--- config.mk ---
export PLATFORM = asap7
export DESIGN_NAME = lc3_regfile_cc
export DESIGN_NICKNAME = d
export VERILOG_FILES = /design/src/rtl/lc3_pkg.sv /design/src/rtl/lc3_cc_gen.sv /design/src/rtl/lc3_regfile_cc.sv
export SDC_FILE = /design/constraint.sdc
export NUM_CORES = 1
export LEC_CHECK = 0
export ABC_AREA = 1
export BUFFER_PORTS_ARGS = -buffer_cell BUFx4_ASAP7_75t_R
export CAP_MARGIN = 20
export CORE_UTILIZATION = 50
export CORNER = BC
export CTS_CLUSTER_DIAMETER = 15
export DETAILED_ROUTE_END_ITERATION = 6
export GPL_TIMING_DRIVEN = 0
export PLACE_DENSITY = 0.7
export RECOVER_POWER = 100
export SLEW_MARGIN = 0
export SYNTH_ARGS = -nofsm -noshare
export SYNTH_HDL_FRONTEND = slang
export SYNTH_HIERARCHICAL = 1
export SYNTH_MINIMUM_KEEP_SIZE = 0
export SYNTH_SLANG_ARGS = --single-unit
--- constraint.sdc ---
# times in ps, capacitances in fF
create_clock -name clk -period 605 [get_ports clk]
set_input_delay 60.5 -clock clk [delete_from_list [all_inputs] [get_ports clk]]
set_output_delay 60.5 -clock clk [all_outputs]
set_load 5 [all_outputs]
--- src/rtl/lc3_pkg.sv ---
// rtl/lc3_pkg.sv - shared LC-3 datapath types and condition-code helper
package lc3_pkg;

  localparam int DATA_W   = 16;
  localparam int NUM_REGS = 8;
  localparam int IDX_W    = $clog2(NUM_REGS);

  typedef logic [DATA_W-1:0] data_t;
  typedef logic [IDX_W-1:0]  reg_idx_t;

  typedef struct packed {
    logic n;
    logic z;
    logic p;
  } nzp_t;

  localparam logic [2:0] CC_Z = 3'b010;

  // Exactly one of N/Z/P is ever set for any input value.
  function automatic nzp_t cc_of(input data_t d);
    nzp_t cc;
    cc.n = d[DATA_W-1];
    cc.z = (d == '0);
    cc.p = !cc.n && !cc.z;
    return cc;
  endfunction

endpackage

--- src/rtl/lc3_cc_gen.sv ---
// rtl/lc3_cc_gen.sv - combinational NZP generator, shared with the branch unit
module lc3_cc_gen
  import lc3_pkg::*;
(
  input  data_t data,
  output nzp_t  nzp
);

  assign nzp = cc_of(data);

endmodule

--- src/rtl/lc3_regfile_cc.sv ---
// rtl/lc3_regfile_cc.sv - LC-3 R0-R7 register file with NZP condition codes
module lc3_regfile_cc
  import lc3_pkg::*;
#(
  parameter int         DATA_W   = 16,
  parameter int         NUM_REGS = 8,
  parameter logic [2:0] CC_RESET = CC_Z
) (
  input  logic                        clk,
  input  logic                        rst,
  input  logic                        ld_reg,
  input  logic [$clog2(NUM_REGS)-1:0] dr,
  input  logic [$clog2(NUM_REGS)-1:0] sr1,
  input  logic [$clog2(NUM_REGS)-1:0] sr2,
  input  logic [DATA_W-1:0]           bus_in,
  input  logic                        ld_cc,
  output logic [DATA_W-1:0]           ra,
  output logic [DATA_W-1:0]           rb,
  output logic [2:0]                  nzp,
  output logic                        cc_valid
);

  logic [DATA_W-1:0] regs [NUM_REGS];
  logic [2:0]        nzp_q;
  logic              cc_valid_q;
  nzp_t              cc_next;

  lc3_cc_gen u_cc_gen (
    .data (bus_in),
    .nzp  (cc_next)
  );

  always_ff @(posedge clk or posedge rst) begin
    if (rst) begin
      for (int i = 0; i < NUM_REGS; i++) begin
        regs[i] <= '0;
      end
    end else if (ld_reg) begin
      regs[dr] <= bus_in;
    end
  end

  always_ff @(posedge clk or posedge rst) begin
    if (rst) begin
      nzp_q      <= CC_RESET;
      cc_valid_q <= 1'b0;
    end else if (ld_cc) begin
      nzp_q      <= cc_next;
      cc_valid_q <= 1'b1;
    end
  end

  // No write bypass: bus_in is derived from ra/rb through the ALU.
  assign ra       = regs[sr1];
  assign rb       = regs[sr2];
  assign nzp      = nzp_q;
  assign cc_valid = cc_valid_q;

endmodule

--- asap7_excerpts/config.mk ---
# Excerpt of asap7/config.mk
# The design's config.mk overrides what is set with ?=.
export DONT_USE_CELLS          = *x1p*_ASAP7* *xp*_ASAP7*
export DONT_USE_CELLS          += SDF* ICG*
export IO_PLACER_H             ?= M4
export IO_PLACER_V             ?= M5
export MIN_ROUTING_LAYER       ?= M2
export MIN_CLK_ROUTING_LAYER   ?= M4
export MAX_ROUTING_LAYER       ?= M7
--- asap7_excerpts/tech.lef ---
# Excerpt of asap7/lef/asap7_tech_1x_201209.lef
LAYER M1
  TYPE ROUTING ;
  DIRECTION VERTICAL ;
  PITCH 0.036 ;
  WIDTH 0.018 ;
END M1
LAYER M2
  TYPE ROUTING ;
  DIRECTION HORIZONTAL ;
  WIDTH 0.018 ;
  PITCH 0.045 0.036 ;
END M2
LAYER M3
  TYPE ROUTING ;
  DIRECTION VERTICAL ;
  PITCH 0.036 ;
  WIDTH 0.018 ;
END M3
LAYER M4
  TYPE ROUTING ;
  DIRECTION HORIZONTAL ;
  PITCH 0.048 ;
  WIDTH 0.024 ;
END M4
LAYER M5
  TYPE ROUTING ;
  DIRECTION VERTICAL ;
  PITCH 0.048 ;
  WIDTH 0.024 ;
END M5
LAYER M6
  TYPE ROUTING ;
  DIRECTION HORIZONTAL ;
  PITCH 0.064 ;
  WIDTH 0.032 ;
END M6
LAYER M7
  TYPE ROUTING ;
  DIRECTION VERTICAL ;
  PITCH 0.064 ;
  WIDTH 0.032 ;
  TYPE ROUTING ;
  DIRECTION VERTICAL ;
END M7
# Excerpt of asap7/lef/asap7sc7p5t_28_R_1x_220121a.lef
SITE asap7sc7p5t
  CLASS CORE ;
  SIZE 0.054 BY 0.270 ;
END asap7sc7p5t
--- asap7_excerpts/setRC.tcl ---
# Excerpt of asap7/setRC.tcl
# kohm/um and fF/um, for estimates until the routed wires are extracted.
set_layer_rc -layer M2 -resistance 4.62311E-02 -capacitance 1.84542E-01
set_layer_rc -layer M3 -resistance 3.63251E-02 -capacitance 1.53955E-01
set_layer_rc -layer M4 -resistance 2.03083E-02 -capacitance 1.89434E-01
set_layer_rc -layer M5 -resistance 1.93005E-02 -capacitance 1.71593E-01
set_layer_rc -layer M6 -resistance 1.18619E-02 -capacitance 1.76146E-01
set_layer_rc -layer M7 -resistance 1.25311E-02 -capacitance 1.47030E-01
set_wire_rc -signal -resistance 3.23151E-02 -capacitance 1.73323E-01
set_wire_rc -clock -resistance 5.13971E-02 -capacitance 1.44549E-01
--- asap7_excerpts/cells.lib ---
/* Parts of the Liberty data used for synthesis and timing (excerpt, values as in the source).
   Cells: for some kinds of gate, the type with the most total area after synthesis. Some cells of
   the worst setup path after layout are included. Delay tables are given for some arcs of that
   path, cut to the rows and columns near its slews and loads. All files have the units and
   conditions of the first. Other cells, attributes and tables are omitted. */
/* asap7/lib/NLDM/asap7sc7p5t_INVBUF_RVT_FF_nldm_220122.lib.gz */
library (asap7sc7p5t_INVBUF_RVT_FF_nldm_211120) {
  delay_model : table_lookup;
  capacitive_load_unit (1,ff);
  leakage_power_unit : "1pW";
  time_unit : "1ps";
  voltage_unit : "1V";
  input_threshold_pct_fall : 50;
  input_threshold_pct_rise : 50;
  nom_temperature : 0;
  nom_voltage : 0.77;
  output_threshold_pct_fall : 50;
  output_threshold_pct_rise : 50;
  slew_lower_threshold_pct_fall : 10;
  slew_lower_threshold_pct_rise : 10;
  slew_upper_threshold_pct_fall : 90;
  slew_upper_threshold_pct_rise : 90;
  operating_conditions (PVT_0P77V_0C) {
    process : 1;
    temperature : 0;
    voltage : 0.77;
  }
  lu_table_template (delay_template_7x7_x1) {
    variable_1 : input_net_transition;
    variable_2 : total_output_net_capacitance;
  }
  cell (BUFx4_ASAP7_75t_R) {
    area : 0.10206;
    pin (Y) {
      direction : output;
      function : "A";
      timing () {
        related_pin : "A";
        timing_sense : positive_unate;
        timing_type : combinational;
        cell_rise (delay_template_7x7_x1) {
          index_1 ("5, 10, 20");
          index_2 ("2.88, 5.76");
          values ( \
            "17.9418, 20.6091", \
            "19.4929, 22.2241", \
            "22.6094, 25.2545" \
          );
        }
      }
    }
    pin (A) {
      direction : input;
      capacitance : 0.581966;
    }
  }
}
/* asap7/lib/NLDM/asap7sc7p5t_OA_RVT_FF_nldm_211120.lib.gz */
library (asap7sc7p5t_OA_RVT_FF_nldm_211120) {
  lu_table_template (delay_template_7x7_x1) {
    variable_1 : input_net_transition;
    variable_2 : total_output_net_capacitance;
  }
  cell (OAI21x1_ASAP7_75t_R) {
    area : 0.11664;
    leakage_power () {
      value : 91.5746;
    }
    pin (Y) {
      direction : output;
      function : "(!A1 * !A2) + (!B)";
      timing () {
        related_pin : "A1";
        timing_sense : negative_unate;
        timing_type : combinational;
        cell_fall (delay_template_7x7_x1) {
          index_1 ("10, 20");
          index_2 ("0.72, 1.44");
          values ( \
            "6.50992, 8.20331", \
            "7.56468, 9.48916" \
          );
        }
      }
    }
    pin (A1) {
      direction : input;
      capacitance : 1.23921;
    }
    pin (A2) {
      direction : input;
      capacitance : 1.07892;
    }
    pin (B) {
      direction : input;
      capacitance : 1.37889;
    }
  }
}
/* asap7/lib/NLDM/asap7sc7p5t_SIMPLE_RVT_FF_nldm_211120.lib.gz */
library (asap7sc7p5t_SIMPLE_RVT_FF_nldm_250407) {
  lu_table_template (delay_template_7x7) {
    variable_1 : input_net_transition;
    variable_2 : total_output_net_capacitance;
  }
  cell (NAND2x1_ASAP7_75t_R) {
    area : 0.08748;
    cell_leakage_power : 73.0228;
    leakage_power () {
      value : 73.0228;
    }
    pin (Y) {
      direction : output;
      function : "(!A) + (!B)";
      timing () {
        related_pin : "B";
        timing_sense : negative_unate;
        timing_type : combinational;
        cell_rise (delay_template_7x7) {
          index_1 ("5, 10, 20");
          index_2 ("0.72, 1.44");
          values ( \
            "6.22961, 8.31209", \
            "7.80387, 9.91639", \
            "10.0462, 12.84" \
          );
        }
      }
    }
    pin (A) {
      direction : input;
      capacitance : 1.07898;
    }
    pin (B) {
      direction : input;
      capacitance : 1.08055;
    }
  }
  cell (NOR2x1_ASAP7_75t_R) {
    area : 0.08748;
    cell_leakage_power : 45.8729;
    leakage_power () {
      value : 45.8729;
    }
    pin (Y) {
      direction : output;
      function : "(!A * !B)";
      timing () {
        related_pin : "B";
        timing_sense : negative_unate;
        timing_type : combinational;
        cell_rise (delay_template_7x7) {
          index_1 ("5, 10, 20");
          index_2 ("1.44, 2.88");
          values ( \
            "7.93538, 11.7201", \
            "9.4301, 13.2457", \
            "11.9025, 16.3684" \
          );
        }
      }
    }
    pin (A) {
      direction : input;
      capacitance : 1.08944;
    }
    pin (B) {
      direction : input;
      capacitance : 1.10419;
    }
  }
}
/* asap7/lib/NLDM/asap7sc7p5t_SEQ_RVT_FF_nldm_220123.lib */
library (asap7sc7p5t_SEQ_RVT_FF_nldm_220123) {
  cell (DFFASRHQNx1_ASAP7_75t_R) {
    area : 0.37908;
    leakage_power () {
      value : 190.671;
    }
    pin (QN) {
      direction : output;
      function : "IQN";
    }
    pin (CLK) {
      direction : input;
      capacitance : 0.503152;
    }
    pin (D) {
      direction : input;
      capacitance : 0.623429;
    }
    pin (RESETN) {
      direction : input;
      capacitance : 0.802909;
    }
    pin (SETN) {
      direction : input;
      capacitance : 1.16446;
    }
    ff (IQN,IQNN) {
      clear : "!SETN";
      clocked_on : "CLK";
      next_state : "!D";
      preset : "!RESETN";
    }
  }
}
# ---- Word level (Yosys, flattened, before mapping)
# Cells that the tools add are included.
dict set report op_classes {
  addsub 0
  multipliers 0
  div_mod_pow 0
  order_cmp 4
  eq_ne 0
  n_shift 0
  mux 9
  bitwise 3
  n_reduce_logical 5
}
# cell n
set ops {}
lappend ops {{128-bit bitwise mux} 1}
lappend ops {{16-bit binary-select mux with 3-bit select} 2}
lappend ops {{16-bit 2-to-1 mux} 5}
lappend ops {{16-bit demux with 3-bit select} 1}
lappend ops {{16-bit logical NOT} 1}
lappend ops {{4-bit >= comparator (second input constant)} 3}
lappend ops {{3-bit inverter with 4-bit output} 3}
lappend ops {{4-bit by 1-bit less-than comparator with 1-bit output (second input constant)} 1}
lappend ops {{1-bit logical AND} 2}
lappend ops {{1-bit logical NOT} 2}
dict set report word_totals {
  regBits 132
  latchBits 0
  ramBits 0
  romBits 0
  in_bits 29
  output_inout_bits 36
  n_memories 0
}

# ---- Longest topological paths before layout
dict set report logic_depth {
  word_depth 6
  depth_mapped 7
  mapped_depth_nobuf 5
}

# ---- By module
# The synthesis kept the hierarchy.
# mod n_inst cells_per_inst area_per_inst_um2 seq_area_each_um2
set by_module_without_submodules {}
lappend by_module_without_submodules {lc3_regfile_cc 1 1086 139.006 50.039}
lappend by_module_without_submodules {lc3_cc_gen 1 17 1.793 0.000}

# ---- Worst setup path before layout
# Ideal clock, no wire load.
dict set report synth_path {
  kind {input -> output}
  startpoint {in sr1[2]}
  endpoint {out ra[10]}
  arrival_time_ps 155.5
  required_time_ps 544.5
  path_slack_ps 389.0
  path_stages 5
  path_buffers 2
  cell_sequence {BUFx4f INVx2 BUFx4f OAI21x1 NAND2x1}
}
dict set report synth_between {
  elab_chain_len 4
}
# item line
set synth_rtl {}
lappend synth_rtl {{start, declared} lc3_regfile_cc.sv:13} ;# input logic [$clog2(NUM_REGS)-1:0] sr1,
lappend synth_rtl {{3-bit inverter with 4-bit output (not written as such)} lc3_regfile_cc.sv:54} ;# assign ra = regs[sr1];
lappend synth_rtl {{16-bit binary-select mux with 3-bit select} lc3_regfile_cc.sv:54}
lappend synth_rtl {{16-bit 2-to-1 mux (not written as such) (2 in series)} lc3_regfile_cc.sv:54}
lappend synth_rtl {{end, declared} lc3_regfile_cc.sv:17} ;# output logic [DATA_W-1:0] ra,
# Every way passes these cells. The select of a mux whose other input is x is not followed.

# ---- Final worst setup path
dict set report layout_path {
  startpoint {in sr1[0]}
  endpoint {out ra[13]}
}
# The elaborated chain is that of the path after synthesis.

# ---- Cells and area after synthesis, for the excerpt's cell types
# cell_type n total_area_um2
set synth_cells_by_type {}
lappend synth_cells_by_type {DFFASRHQNx1 132 50.039}
lappend synth_cells_by_type {NAND2x1 227 19.858}
lappend synth_cells_by_type {OAI21x1 160 18.662}
lappend synth_cells_by_type {NOR2x1 138 12.072}
lappend synth_cells_by_type {{other types (19)} 446 40.168}
lappend synth_cells_by_type {{all cells} 1103 140.799}

# ---- Slew, load and delay along the final worst setup path
# Loads are pin plus wire capacitance. Wire resistance can move a delay away from a plain table lookup.
dict set report layout_path_start {
  kind {input -> output}
  input_arrival_ps 60.5
}
# cell_type pins edges wire_delay_in_ps input_transition_ps output_load_fF cell_delay_ps
set layout_arcs {}
lappend layout_arcs {BUFx4 A->Y fall->fall 0.0 0.1 0.76 15.6}
lappend layout_arcs {INVx1 A->Y fall->rise 0.1 6.7 13.37 36.6}
lappend layout_arcs {BUFx2 A->Y rise->rise 5.2 88.1 16.26 44.6}
lappend layout_arcs {OAI21x1 B->Y rise->fall 4.6 58.0 1.15 15.3}
lappend layout_arcs {NOR2x1 B->Y fall->rise 0.1 18.5 1.90 12.8}
lappend layout_arcs {OAI21x1 A1->Y rise->fall 0.4 17.3 1.17 8.4}
lappend layout_arcs {NAND2x1 B->Y fall->rise 0.1 17.4 1.27 11.4}
lappend layout_arcs {BUFx4 A->Y rise->rise 0.2 15.1 5.13 23.0}
dict set report layout_capture {
  arrival_time_ps 239.3
  required_time_ps 544.5
  path_slack_ps 305.2
}

==> results.py <==
metrics = {
    "routing": {
        "routed-via-count": 10265,
        "drt_wl_total_mm": 3.657,
        "postRouteAntennaNets": 0,
        "drtIter0Drc": 197,
        "drt_first_pass_iters": 4,
        "route.detailed.drc": 0,
        "wl_per_cell_um": 2.526,
        "post_drt_via_cell_ratio": 7.089,
    },
    "power_and_ir_drop": {
        "finalPower_mw": 1.172,
        "vdd_ir_drop_max_mv": 2.229,
        "p_clk_share_pct": 30.0,
        "p_int_uw": 728.2,
        "p_per_area_nw_per_um2": 7328,
        "leakage_nw": 82.62,
        "p_comb_share_pct": 36.8,
        "p_switching_uw": 443.6,
        "p_seq_share_pct": 33.2,
        "switching_share_pct": 37.85,
    },
    "sta": {
        "setup_viol": 0,
        "worst_slew_pin_slew_ps": 225.9,
        "layout_min_cycle_time_ps": 299.8,
        "tns_ps": 0,
        "clock.fmax_mhz": 3336,
        "slew_headroom_pct": 29.42,
        "rsz0062_at_grt": "false",
        "period_share_pct": 49.55,
        "finClkSkew_ps": 0,
        "finalHoldViolCount": 0,
        "timing.final.max_slew_violations": 0,
    },
    "synthesis": {
        "ys_seq_area_share_pct": 35.54,
        "synth_area_sq_um": 140.8,
        "syn_inst": 1103,
        "ys_ff_latch": 132,
        "synth_area_per_cell_sq_um": 0.1277,
        "ys_types": 23,
        "ys_warn_count": 33,
    },
    "placed_design": {
        "hpwl_mm": 2.870,
        "io_buffers": 59,
        "place_inst": 1417,
        "place_congestion": 0.6036,
        "postPlaceCellArea_sq_um": 156.8,
    },
    "cells_and_area": {
        "synthToLayoutAreaGrowth_pct": 13.58,
        "final_area_sq_um": 159.9,
        "nNetsFinal": 1343,
        "layout_commonest_cell": "NAND2x1",
        "drive_above_1_share_pct": 23.23,
        "final_cell_mix": "NAND2x1, OAI21x1, NOR2x1",
        "final_util_pct": 58.00,
        "diodes": 0,
        "fin_cells": 1448,
    },
    "cts": {
        "ctsHoldBuffers": 0,
        "clk_latency_ps": 63,
        "root_buffer": "BUFx4",
        "cts-resized-gates": 0,
        "htreeDepth": 4,
        "cts_buffers": 17,
        "clockBufferDepth": 2,
        "postCtsSetupBuffers": 0,
        "clock-sinks": 132,
        "cts_tree": "done",
        "clk_pin_slew_ps": 14,
    },
    "global_route": {
        "globalRouteOverflowTotal": 0,
        "grt_max_degree": 61,
        "track_usage_pct": 12.99,
        "grt_pass1_wl_mm": 5.354,
        "grt_pass1_vias": 8719,
    },
    "worst_setup_path": {
        "cp-start-kind": "input port",
        "setup.worst_path.class": "in2out",
        "crit_end": "ra[13]",
        "crit_start": "sr1[0]",
        "reg2reg_to": "regs[30]",
        "worstPathArrival_ps": 239,
        "reg2regPathDepth": 2,
        "rrSetupSlack_ps": 510,
        "rr_startpoint": "regs[30]",
        "cp-end-kind": "primary output",
        "worstPathRequired_ps": 545,
        "worstPathMaxFanout": 10,
    },
    "floorplanning": {
        "die_width_um": 18.78,
        "coreArea_sq_um": 275.7,
        "start_util_pct": 51.07,
        "io_pins": 65,
        "row_count": 61,
        "fp.dieArea_sq_um": 352.7,
        "die_h_um": 18.78,
    },
    "worst_hold_path": {
        "min_path_type": "in2reg",
    },
    "job": {
        "max_cap_violations": 0,
    },
    "status": {
        "outcome": "completed",
    },
}
-- synth_stat cells --
cell type	instances	area, sq um
NOR2x1	138	12.07
BUFx5	3	0.3499
AOI21x1	65	7.582
AO21x2	22	2.245
BUFx6f	12	1.750
NOR2x2	6	0.8748
AO21x1	45	3.937
OAI21x1	160	18.66
NAND2x2	9	1.312
AND2x4	4	0.5832
OR2x2	1	0.08748
INVx1	105	4.593
TIEHIx1	1	0.04374
AND2x2	64	5.599
BUFx12f	10	2.624
DFFASRHQNx1	132	50.04
NAND2x1	227	19.86
INVx3	3	0.2187
BUFx3	14	1.225
BUFx2	22	1.604
OA21x2	32	3.266
BUFx4f	11	1.283
INVx2	17	0.9914
-- metal layers --
metal / routed length, um / global-route usage [%]
M7: 0 / 0
M6: 0 / 0
M5: 118 / 3.651
M2: 1453 / 32.47
M3: 1769 / 25.52
M4: 315 / 2.093
-- worst min-delay path by stage --
stage / startpoint / to / slack (ps) / depth (start not counted)
after floorplan: nzp[0] / nzp[0] / 48 / 2
after global placement: cc_valid / cc_valid / 48 / 2
after detailed placement: cc_valid / cc_valid / 48 / 2
after CTS: rst / regs[26] / 7 / 2
after global routing: bus_in[0] / regs[80] / 15 / 2
final: bus_in[1] / regs[17] / 18 / 2
-- metrics by stage --
step                worst slack [ps]  hold slack, ps
floorplan                      201.0           47.98
global placement               97.58           48.33
detailed placement             337.5           48.17
CTS                            337.7           6.739
global route                   302.5           14.98
finish                         305.2           18.28
-- final cells by class --
cell class                      count  area, sq um
Clock buffer                       21        4.184
Multi-Input combinational cell    773        75.44
Tap cell                          122        3.558
Buffer                             72        8.150
Timing Repair Buffer               61        6.167
Sequential cell                   132        50.04
Clock inverter                     10       0.8748
Tie cell                          132        5.774
Inverter                          125        5.730
Fill cell                        1577        115.8
-- critical path, cell delays in order --
cell	delay, ps
BUFx4	16
INVx1	37
BUFx2	45
OAI21x1	15
NOR2x1	13
OAI21x1	8
NAND2x1	11
BUFx4	23
-- cells by family after synthesis --
family | share of synthesized area (%)
other cells | 0.03107
buf+inv | 10.40
compound gates | 25.35
simple gates | 28.68
flops | 35.54
-- registers in the layout, summed over array words and instances, names as in the netlist --
register  cells
nzp           3
regs        128
cc_valid      1
-- power by group through the flow --
stage                     sequential (mW)  combinational, mW  clock, mW
final                               0.389              0.431      0.352
after detailed placement            0.393              0.433          0
after floorplan                     0.390              0.355          0
after global routing                0.392              0.448      0.363
after CTS                           0.388              0.434      0.354
after global placement              0.397              0.428          0
Power figures use the tool's default switching activity.
